`config.mk`:
```
export PLATFORM = ihp-sg13g2
export DESIGN_NAME = serial_tx
export DESIGN_NICKNAME = d
export VERILOG_FILES = /design/src/rtl/serial_tx_pkg.sv /design/src/rtl/serial_tx_par_clk_gen.sv /design/src/rtl/serial_tx.sv
export SDC_FILE = /design/constraint.sdc
export NUM_CORES = 1
export LEC_CHECK = 0
export BUFFER_PORTS_ARGS = -buffer_cell sg13g2_buf_2
export CORE_ASPECT_RATIO = 0.7
export CORE_MARGIN = 20
export CORE_UTILIZATION = 57
export CTS_BUF_LIST = sg13g2_buf_4 sg13g2_buf_8 sg13g2_buf_16
export DETAILED_ROUTE_END_ITERATION = 8
export MAX_ROUTING_LAYER = Metal4
export PLACE_DENSITY = 0.81
export RECOVER_POWER = 25
export SLEW_MARGIN = 40
export SYNTH_ARGS = -nofsm -noshare
export SYNTH_HDL_FRONTEND = slang
export SYNTH_HIERARCHICAL = 1
export SYNTH_SLANG_ARGS = --single-unit
export TNS_END_PERCENT = 30
```
`constraint.sdc`:
```
create_clock -name ClockIn -period 1.3 [get_ports ClockIn]
set_input_delay 0.065 -clock ClockIn [delete_from_list [all_inputs] [get_ports ClockIn]]
set_output_delay 0.065 -clock ClockIn [all_outputs]
set_load 0.02 [all_outputs]
```
`src/rtl/serial_tx_pkg.sv`:
```
// Shared constants, state encoding and pad-byte helper for the serial_tx serializer.
// SERIAL_TX_PARITY_EN (optional) puts the data byte's even parity into pad bit 7.
package serial_tx_pkg;

  localparam int FrameBits = 64;
  localparam int ParClkDiv = 32;
  localparam logic [7:0] PadBase = 8'h00;

  typedef enum logic {
    IDLE = 1'b0,
    SEND = 1'b1
  } state_t;

  // msb is the parity bit when parity is enabled, otherwise 0.
  function automatic logic [7:0] pad_byte(input logic [1:0] slot, input logic msb);
    pad_byte = PadBase | {msb, 5'b0, slot};
  endfunction

endpackage

```
`src/rtl/serial_tx_par_clk_gen.sv`:
```
// Free-running divide-by-ParClkDiv producing the 50% duty parallel clock.
// Independent of the packet FSM; only the synchronous reset touches it.
module serial_tx_par_clk_gen
  import serial_tx_pkg::*;
(
  input  logic ClockIn,
  input  logic Reset,
  output logic ParClkOut
);

  localparam int DivW = $clog2(ParClkDiv);

  logic [DivW-1:0] div;

  always_ff @(posedge ClockIn) begin
    if (Reset) div <= '0;
    else       div <= div + 1'b1;
  end

  // MSB of the counter is high for the second half of each period.
  assign ParClkOut = div[DivW-1];

endmodule

```
`src/rtl/serial_tx.sv`:
```
// Parallel-to-serial framer: 32-bit words out LSB-first as 64-bit packets of
// interleaved pad/data bytes. SERIAL_TX_PARITY_EN enables pad-byte parity.
module serial_tx
  import serial_tx_pkg::*;
(
  input  logic        ClockIn,
  input  logic        Reset,
  input  logic [31:0] ParData,
  input  logic        ParValid,
  output logic        ParReady,
  output logic        SerOut,
  output logic        SerValid,
  output logic        FrameDone,
  output logic        ParClkOut,
  output state_t      State
);

  localparam int CntW = $clog2(FrameBits);
  localparam logic [CntW-1:0] LastBit = CntW'(FrameBits - 1);

  state_t          state;
  logic [CntW-1:0] bit_cnt;
  logic [31:0]     word;
  logic [1:0]      slot;
  logic [7:0]      data_byte;
  logic [7:0]      cur_byte;
  logic            pad_msb;
  logic            cur_bit;
  logic            accept;

  // Handshake: a word transfers on any rising edge where ParValid and ParReady
  // are both high. ParReady is registered and is high in IDLE and while the
  // counter sits on the last bit, so a waiting word follows with no gap.
  assign accept = ParValid && ParReady;

  assign slot      = bit_cnt[5:4];
  assign data_byte = word[{slot, 3'b000} +: 8];

`ifdef SERIAL_TX_PARITY_EN
  assign pad_msb = ^data_byte;
`else
  assign pad_msb = 1'b0;
`endif

  assign cur_byte = bit_cnt[3] ? data_byte : pad_byte(slot, pad_msb);
  assign cur_bit  = cur_byte[bit_cnt[2:0]];

  always_ff @(posedge ClockIn) begin
    if (Reset) begin
      state     <= IDLE;
      bit_cnt   <= '0;
      word      <= '0;
      ParReady  <= 1'b0;
      SerOut    <= 1'b0;
      SerValid  <= 1'b0;
      FrameDone <= 1'b0;
    end else begin
      case (state)
        IDLE: begin
          SerOut    <= 1'b0;
          SerValid  <= 1'b0;
          FrameDone <= 1'b0;
          if (accept) begin
            word     <= ParData;
            bit_cnt  <= '0;
            state    <= SEND;
            ParReady <= 1'b0;
          end else begin
            ParReady <= 1'b1;
          end
        end
        SEND: begin
          SerOut    <= cur_bit;
          SerValid  <= 1'b1;
          FrameDone <= (bit_cnt == LastBit);
          if (bit_cnt == LastBit) begin
            bit_cnt <= '0;
            if (accept) begin
              word     <= ParData;
              ParReady <= 1'b0;
            end else begin
              state    <= IDLE;
              ParReady <= 1'b1;
            end
          end else begin
            bit_cnt  <= bit_cnt + 1'b1;
            ParReady <= (bit_cnt == LastBit - 1'b1);
          end
        end
        default: state <= IDLE;
      endcase
    end
  end

  assign State = state;

  serial_tx_par_clk_gen par_clk_gen (
    .ClockIn  (ClockIn),
    .Reset    (Reset),
    .ParClkOut(ParClkOut)
  );

endmodule
```
==> results of run 1 <==
layer usage:
metal	GRT usage [%]	routed length, um	vias to the layer above
Metal5	-	0	-
Metal2	17.0	4660	888
Metal3	11.3	3850	29
Metal4	0	134	0
Metal1	-	-	1161
sequential cells by signal, indices dropped and copies added, names as in the netlist:
signal / count
bit_cnt: 6
word: 32
SerOut: 1
FrameDone: 1
par_clk_gen/div: 5
ParReady: 1
SerValid: 1
State: 1
synthesized netlist by cell type (all sizes together):
library cell and count:
nand2 75, dfrbpq 48, a21oi 41, buf 19, nor2 12, nand4 9, nor2b 7, o21ai 7
mux2 6, nand2b 6, nand3 5, a22oi 4, inv 4, nor3 4, and2 3, mux4 3
xor2 3, tiehi 2, a21o 1, a221oi 1, and4 1, nand3b 1, nor4 1, or2 1
xnor2 1
stage by stage:
stage          area [um2]  worst slack (ns)  instances
6_report             6050             0.111        401
5_1_grt              6050            0.0153        401
2_1_floorplan        5020             0.148        311
3_3_place_gp         5450             0.130        363
3_5_place_dp         5450             0.122        363
4_1_cts              5940             0.101        394
final timing paths:
check / to / cells after the start / from
hold / removal: word[16]$_SDFFE_PP0P_ / 3 / ParData[16]
hold reg to reg: word[16]$_SDFFE_PP0P_ / 2 / word[16]$_SDFFE_PP0P_
setup reg to reg: word[9]$_SDFFE_PP0P_ / 7 / bit_cnt[5]$_SDFFE_PP0P_
setup / recovery: word[9]$_SDFFE_PP0P_ / 7 / bit_cnt[5]$_SDFFE_PP0P_
layout by cell type (no fill, tap or decap), types with 3 or more instances in the layout:
master / count
nor3_1: 4
nand2_1: 45
o21ai_1: 7
nor2_1: 12
buf_8: 4
dlygate4sd3_1: 29
and2_1: 3
inv_1: 4
nand4_1: 9
nand2_2: 30
a21oi_1: 11
mux2_1: 6
buf_1: 29
xor2_1: 3
a22oi_1: 4
dfrbpq_1: 48
mux4_1: 3
nand3_1: 5
a21oi_2: 30
tiehi: 48
nand2b_1: 6
nor2b_1: 6
buf_4: 10
buf_2: 37
layout make-up:
type	count	area [um2]
clock buffer	9	131
fill	322	1710
inverter	4	21.8
multi-input combinational	192	2070
sequential	48	2350
tie	48	348
timing repair buffer	100	1130
what timing repair did:
item,CTS,global route
endpoints found under the hold margin,22,7
resized for setup,0,1
hold buffers,22,7
setup endpoints to repair,0,1
power groups by stage:
stage	Clock, mW	Combinational [mW]	Sequential [mW]
finish	0.551	0.312	2.10
global route	0.619	0.339	2.10
CTS	0.568	0.295	2.10
detailed placement	0	0.254	2.12
global placement	0	0.249	2.12
floorplan	0	0.162	2.12
cells by family (layout without fill, tap and decap cells):
logic type             after synthesis  in the layout
AND/OR/NAND/NOR                    125            125
AO/OA/AOI/OAI                       54             54
flip-flops                          48             48
buffers and inverters               23            113
multiplexers                         9              9
XOR/XNOR                             4              4
other                                2             48
worst register-to-register path, stage by stage (launching register included):
cell and delay, ns:
dfrbpq_1 0.20, nand4_1 0.19, o21ai_1 0.16, nor2b_2 0.18, buf_8 0.12, buf_8 0.09
nand2_2 0.07, a21oi_2 0.06
==> reports/results.ini, run 1 <==
[timing]
slew_viol_final=0
setup_viol=0
period_minus_slack_ns=1.19
drv_fanout=0
fin_crit_sh_pct=91.4
final.setup.tns_ns=0
finalHoldViolations=0
rsz0062_at_grt=no
fin_hold_ws_ns=0.0109
max_freq_mhz=841
worst_slew_pin_slew_ns=0.254
maxSlewHeadroom_pct=89.9
finClkSkew_ns=0.00633

[global_routing]
antenna_found_initial=0
grt_pass1_vias=2153
grt_max_degree=9
grt_use_total_pct=9.60
grt_overflow=0
grt_pass1_wl_um=13500

[synthesis]
ys_ff_latch=48
muxShareOfSynthArea_pct=4.76
ys_warn_count=4
yosysTopAreaCell=dfrbpq_1
synth_compound_area_share_pct=14.3
synthSimpleGateAreaFrac_pct=23.8
yosysTopAreaCellShare_pct=50.2
synthXorXnorAreaFrac_pct=1.24
synth_comb_area_leader=simple AND/OR/NAND/NOR gates
syn_avg_cell_area_um2=17.7
synth_area_leaders=dfrbpq_1 (50%), a21oi_2 (9.3%), nand2_1 (7.0%)
ys_seq_area_share_pct=50.2
syn_area_um2=4680
synth_cells=265
ys_types=31

[clocking]
cts_setup_buffers=0
cts_root_buf=buf_4
cts_tree=built
cts_sinks=48
cts_max_path_buffers=2
clk_pin_slew_ns=0.04
numCtsBuffers=9
clk_latency_ns=0.23
htree_levels=3

[detailed_routing]
drt-pass1-iter-count=4
totalWireLength_um=8640
route.detailed.drc=0
postRouteAntennaNets=0
drt_iter0_markers=102
vias_per_cell=5.18
routedWlPerCell_um=21.6
vias=2078

[setup_path]
worstPathRequired_ns=1.40
cp_common_cell=buf_8
cpPeakStageDelay_ns=0.20
crit_path_cell_trace=nand4_1 > o21ai_1 > nor2b_2 > buf_8 > buf_8 > nand2_2 > a21oi_2
path_class=reg -> reg
arrival_ns=1.29
cpMaxStageDelayCell=dfrbpq_1
startpoint_type=flop
rrSetupSlack_ns=0.11
cpLargestDelayFamily=simple AND/OR/NAND/NOR gates
critPathMaxFanout=8
crit_buf_inv=2
critPathCaptureType=flop

[job]
drv_cap=0

[placement]
gp_congestion=0.614
io_buffers=40
dpl.hpwl_um=6490

[floorplanning]
placeableCoreArea_um2=7760
n_tap_cell=0
rows=19
start_util_pct=60.4
ioPinCount=41
die_area_um2=17200
die_w_um=148
chipHeight_um=116

[pwr]
sw_frac_of_total_pct=16.2
switchingPower_mw=0.478
p_seq_share_pct=70.9
clockPowerShare_pct=18.6
ir_drop_v=0.00818
intPower_mw=2.48
p_comb_share_pct=10.5
fin_total_pwr_mw=2.96
pwr_density_cell_nw_per_um2=490
power.leakage_nw=148

[layout]
drive_above_1_share_pct=27.9
num_antenna_cells=0
area_delta_synth_final_pct=29.1
nNetsFinal=438
final_core_util_pct=78.0

[outcome]
status=finished clean

[worst_hold_path]
hp-class=in -> reg

Power figures use the tool's default switching activity.
==> run 2, diff against run 1 <==
--- a/config.mk
+++ b/config.mk
@@ -5,10 +5,11 @@
 export SDC_FILE = /design/constraint.sdc
 export NUM_CORES = 1
 export LEC_CHECK = 0
+export ABC_AREA = 1
 export BUFFER_PORTS_ARGS = -buffer_cell sg13g2_buf_2
 export CORE_ASPECT_RATIO = 0.7
 export CORE_MARGIN = 20
-export CORE_UTILIZATION = 57
+export CORE_UTILIZATION = 56
 export CTS_BUF_LIST = sg13g2_buf_4 sg13g2_buf_8 sg13g2_buf_16
 export DETAILED_ROUTE_END_ITERATION = 8
 export MAX_ROUTING_LAYER = Metal4
==> reports/results.ini, run 2 <==
[detailed_routing]
drt_iter0_markers=149
route.detailed.drc=0
postRouteAntennaNets=0
totalWireLength_um=8300
routedWlPerCell_um=19.8
vias=2206
vias_per_cell=5.26
drt-pass1-iter-count=4

[global_routing]
grt_max_degree=9
grt_overflow=0
grt_use_total_pct=10.1
grt_pass1_vias=2237
antenna_found_initial=0
grt_pass1_wl_um=13300

[timing]
setup_viol=0
finalHoldViolations=0
period_minus_slack_ns=1.21
rsz0062_at_grt=yes
fin_crit_sh_pct=92.8
worst_slew_pin_slew_ns=0.259
drv_fanout=0
fin_hold_ws_ns=0.0294
finClkSkew_ns=0.00390
slew_viol_final=0
max_freq_mhz=829
maxSlewHeadroom_pct=89.7

[job]
drv_cap=0

[setup_path]
rr_startpoint=bit_cnt[2]$_SDFFE_PP0P_
critPathMaxFanout=8
worstPathRequired_ns=1.42
crit_path_end=word[17]$_SDFFE_PP0P_
startpoint_type=flop
cp-startpoint=bit_cnt[2]$_SDFFE_PP0P_
critPathCaptureType=flop
rr_worst_depth=9
timing.rr.end=word[17]$_SDFFE_PP0P_
path_class=reg -> reg
arrival_ns=1.32
rrSetupSlack_ns=0.09

[clocking]
cts_max_path_buffers=2
htree_levels=3
cts_root_buf=buf_4
cts_sinks=48
numCtsBuffers=9
clk_latency_ns=0.24
clk_pin_slew_ns=0.05
cts_tree=built

[placement]
place_area_um2=5210
io_buffers=40
gp_congestion=0.629
dpl.hpwl_um=6590

[layout]
largest_register=word
fill_cells=352
nNetsFinal=456
multi_input_area_um2=1590
layout_common_cells=tiehi (48), inv_1 (48), dfrbpq_1 (47), nand2_1 (47), a21oi_1 (44)
final_cell_area_um2=5370
reg_top3=word (32), bit_cnt (6), par_clk_gen/div (5)
drive_above_1_share_pct=14.1
regArea_um2=2350
largest_register_ffs=32
area_delta_synth_final_pct=21.7
num_antenna_cells=0

[synthesis]
yosysTopAreaCellShare_pct=53.2
synth_area_leaders=dfrbpq_1 (53%), a21oi_1 (9.0%), nand2_1 (7.6%)
synth_ff_type=dfrbpq_1
synth_cells=298
synth_commonest_cells=dfrbpq_1 (48), inv_1 (48), nand2_1 (46)
syn_area_um2=4420
ys_warn_count=4
ys_ff_latch=48
ys_types=21
yosysTopAreaCell=dfrbpq_1
ys_seq_area_share_pct=53.2
syn_avg_cell_area_um2=14.8

[floorplanning]
die_area_um2=16700
placeableCoreArea_um2=7190
die_w_um=146
chipHeight_um=114
ioPinCount=41
rows=18
n_tap_cell=0
start_util_pct=61.5

[worst_hold_path]
hp-class=in -> reg

[pwr]
ir_drop_v=0.00588
pwr_density_cell_nw_per_um2=543
fin_total_pwr_mw=2.92
power.leakage_nw=135

[outcome]
status=finished clean

-- run 2: cell count changes after synthesis, sizes merged, moves of 5 or more --
cell,before,now
nand4,9,1
nand3,5,20
mux2,6,0
o21ai,7,36
inv,4,48
nand2,75,51
nor2,12,17
-- run 2: final cells by class --
| type | count | area share (%) |
|---|---|---|
| Sequential cell | 48 | 43.8 |
| Tie cell | 48 | 6.48 |
| Clock buffer | 9 | 2.43 |
| Multi-Input combinational cell | 185 | 29.7 |
| Timing Repair Buffer | 81 | 12.7 |
| Inverter | 48 | 4.86 |
-- run 2: worst min-delay path by stage --
| stage | start | to | cells after the start |
|---|---|---|---|
| 6_report | ParData[2] | word[2]$_SDFFE_PP0P_ | 3 |
| 5_1_grt | ParData[31] | word[31]$_SDFFE_PP0P_ | 3 |
| 4_1_cts | ParData[2] | word[2]$_SDFFE_PP0P_ | 3 |
| 2_1_floorplan | Reset | par_clk_gen/div[0]$_SDFF_PP0_ | 1 |
| 3_5_place_dp | Reset | bit_cnt[2]$_SDFFE_PP0P_ | 2 |
| 3_3_place_gp | Reset | bit_cnt[1]$_SDFFE_PP0P_ | 2 |
-- run 2: report_power, final --
part           switching, mW  internal (mW)  total, mW
combinational          0.147         0.0908      0.238
clock                  0.304          0.254      0.558
sequential            0.0194           2.10       2.12
-- run 2: cell families after synthesis --
family	count (synthesis)	share of synthesized area, %
AOI/OAI and AO/OA	84	17.5
buffers and inverters	63	10.1
DFF	48	53.2
other	2	0.329
and+or+nand+nor	101	18.8
-- run 2: timing repair --
item / in CTS / in global routing
resized for setup: 0 / 5
setup buffers: 0 / 4
setup endpoints to repair: 0 / 29
hold endpoints to repair: 4 / 0
hold buffers: 1 / 0
-- run 2: per-stage QoR --
step	setup TNS [ns]	worst slack (ns)	instances	util [%]
3_3_place_gp	0	0.135	405	72.5
3_5_place_dp	0	0.0598	405	72.5
6_report	0	0.0937	419	74.8
2_1_floorplan	0	0.166	344	-
5_1_grt	-0.00728	-0.00416	419	74.8
4_1_cts	0	0.0416	415	74.5
-- run 2: critical path: stages (launching register included) --
cell and delay [ns]:
dfrbpq_2 0.21, nand2_2 0.07, nor2_2 0.09, nand2_2 0.07
o21ai_1 0.14, nand2_2 0.08, buf_1 0.11, buf_2 0.12
o21ai_1 0.12, a21oi_1 0.06
-- run 2: metal layers --
layer | routed length [um] | part of all wire, % | vias to the layer above | global-route usage [%]
Metal1 | - | - | 1200 | -
Metal2 | 4180 | 50 | 947 | 18.1
Metal3 | 3800 | 46 | 59 | 11.5
Metal4 | 316 | 3.8 | 0 | 0
Metal5 | 0 | 0 | - | -
==> run 3, diff against run 2 <==
--- a/config.mk
+++ b/config.mk
@@ -15,6 +15,7 @@
 export MAX_ROUTING_LAYER = Metal4
 export PLACE_DENSITY = 0.81
 export RECOVER_POWER = 25
+export REMOVE_ABC_BUFFERS = 1
 export SLEW_MARGIN = 40
 export SYNTH_ARGS = -nofsm -noshare
 export SYNTH_HDL_FRONTEND = slang
==> reports/results.ini, run 3 (synthesis gave the netlist of run 2 again) <==
[outcome]
status=finished clean

[layout]
largest_register_ffs=32
area_delta_synth_final_pct=21.4
multi_input_area_um2=1600
regArea_um2=2350
largest_register=word
num_antenna_cells=0
nNetsFinal=454
fill_cells=352
layout_common_cells=tiehi (48), inv_1 (48), dfrbpq_1 (47), nand2_1 (47), a21oi_1 (44)
drive_above_1_share_pct=14.6
reg_top3=word (32), bit_cnt (6), par_clk_gen/div (5)

[setup_path]
worstPathRequired_ns=1.41
rr_worst_depth=9
cpPeakStageDelay_ns=0.21
crit_path_cell_trace=nand2_2 > nor2_2 > nand2_2 > o21ai_1 > nand2_1 > buf_2 > buf_2 > o21ai_1 > a21oi_1
cpLargestDelayFamily=simple AND/OR/NAND/NOR gates
startpoint_type=flop
arrival_ns=1.34
cp.depth=9
cpMaxStageDelayCell=dfrbpq_2
critPathCaptureType=flop
path_class=reg -> reg
critPathMaxFanout=7
crit_buf_inv=2

[clocking]
htree_levels=3
numCtsBuffers=9
clk_pin_slew_ns=0.05
cts_max_path_buffers=2
cts_tree=built
cts_sinks=48
clk_latency_ns=0.23
cts_root_buf=buf_4

[detailed_routing]
metal2_length_um=4460
vias_per_cell=5.13
vias=2141
dr_wl_metal3_um=3510
drt_iter0_markers=115
postRouteAntennaNets=0
drt-pass1-iter-count=4
metal4_length_um=146
route.detailed.drc=0
routedWlPerCell_um=19.5
totalWireLength_um=8110

[timing]
slew_viol_final=0
max_freq_mhz=808
setup_viol=0
maxSlewHeadroom_pct=90.9
finalHoldViolations=0
period_minus_slack_ns=1.24
drv_fanout=0
finClkSkew_ns=0.00490
setup_slack_ns=0.0619
fin_crit_sh_pct=95.2
worst_slew_pin_slew_ns=0.229
fin_hold_ws_ns=0.0362

[pwr]
ir_drop_v=0.0121
power.leakage_nw=137
pwr_density_cell_nw_per_um2=541

[global_routing]
grt_overflow=0
grt_max_degree=9
grt_use_total_pct=9.73
antenna_found_initial=0
grt_pass1_vias=2262
grt_pass1_wl_um=13100

[floorplanning]
start_util_pct=61.5
placeableCoreArea_um2=7190
die_w_um=146
chipHeight_um=114
n_tap_cell=0
ioPinCount=41
rows=18
die_area_um2=16700

[placement]
pre_cts_ws_ns=0.00174
io_buffers=40
gp_congestion=0.624
dpl.hpwl_um=6400

[worst_hold_path]
whs_path_depth=3
hp-class=in -> reg

[job]
drv_cap=0

-- run 3: changes by cell type in the layout (fill, tap and decap cells not counted), sizes merged --
cell  delta
buf      -2
-- run 3: layout make-up --
class | instances | share of cell area [%]
tie | 48 | 6.50
multi-input combinational | 185 | 29.8
inverter | 48 | 4.87
timing repair buffer | 79 | 12.5
clock buffer | 9 | 2.44
sequential | 48 | 43.9
-- run 3: power by group --
part / internal (mW) / switching (mW) / total [mW]
registers: 2.10 / 0.0184 / 2.12
clock network: 0.254 / 0.297 / 0.551
logic: 0.0880 / 0.145 / 0.233
-- run 3: worst paths after layout --
kind | startpoint | to | slack [ns]
worst max-delay path | bit_cnt[2]$_SDFFE_PP0P_ | word[17]$_SDFFE_PP0P_ | 0.06
worst min register to register | par_clk_gen/div[0]$_SDFF_PP0_ | par_clk_gen/div[0]$_SDFF_PP0_ | 0.28
worst min-delay path | ParData[16] | word[16]$_SDFFE_PP0P_ | 0.04
worst max register to register | bit_cnt[2]$_SDFFE_PP0P_ | word[17]$_SDFFE_PP0P_ | 0.06
-- run 3: tightest hold or removal path, delay by kind of cell --
family | cells | cell delay, ns
AO/OA/AOI/OAI | 2 | 0.11
buffers and inverters | 1 | 0.06
-- run 3: per-stage QoR --
step | total power [mW] | instances | setup TNS [ns] | instance area [um2] | util (%)
6_report | 2.90 | 417 | 0 | 5360 | 74.6
5_1_grt | 3.00 | 417 | -0.0955 | 5360 | 74.6
4_1_cts | 2.91 | 410 | 0 | 5310 | 73.9
3_5_place_dp | 2.37 | 400 | 0 | 5160 | 71.9
3_3_place_gp | 2.36 | 400 | 0 | 5160 | 71.9
2_1_floorplan | 2.27 | 329 | -22.87 | 4560 | -
-- run 3: timing repair --
item                                    in CTS  in global routing
hold buffers                                 1                  0
gates cloned                                 0                  0
hold endpoints to repair                     3                  0
pin swaps                                    0                  6
setup buffers                                0                  7
gates resized for setup                      1                  7
endpoints found under the setup margin       1                 28
-- run 3: layer usage --
layer	track usage (%)	part of all wire, %	vias up
Metal2	17.4	55	917
Metal3	11.2	43	32
Metal1	-	-	1192
Metal5	-	0	-
Metal4	0.0289	1.8	0
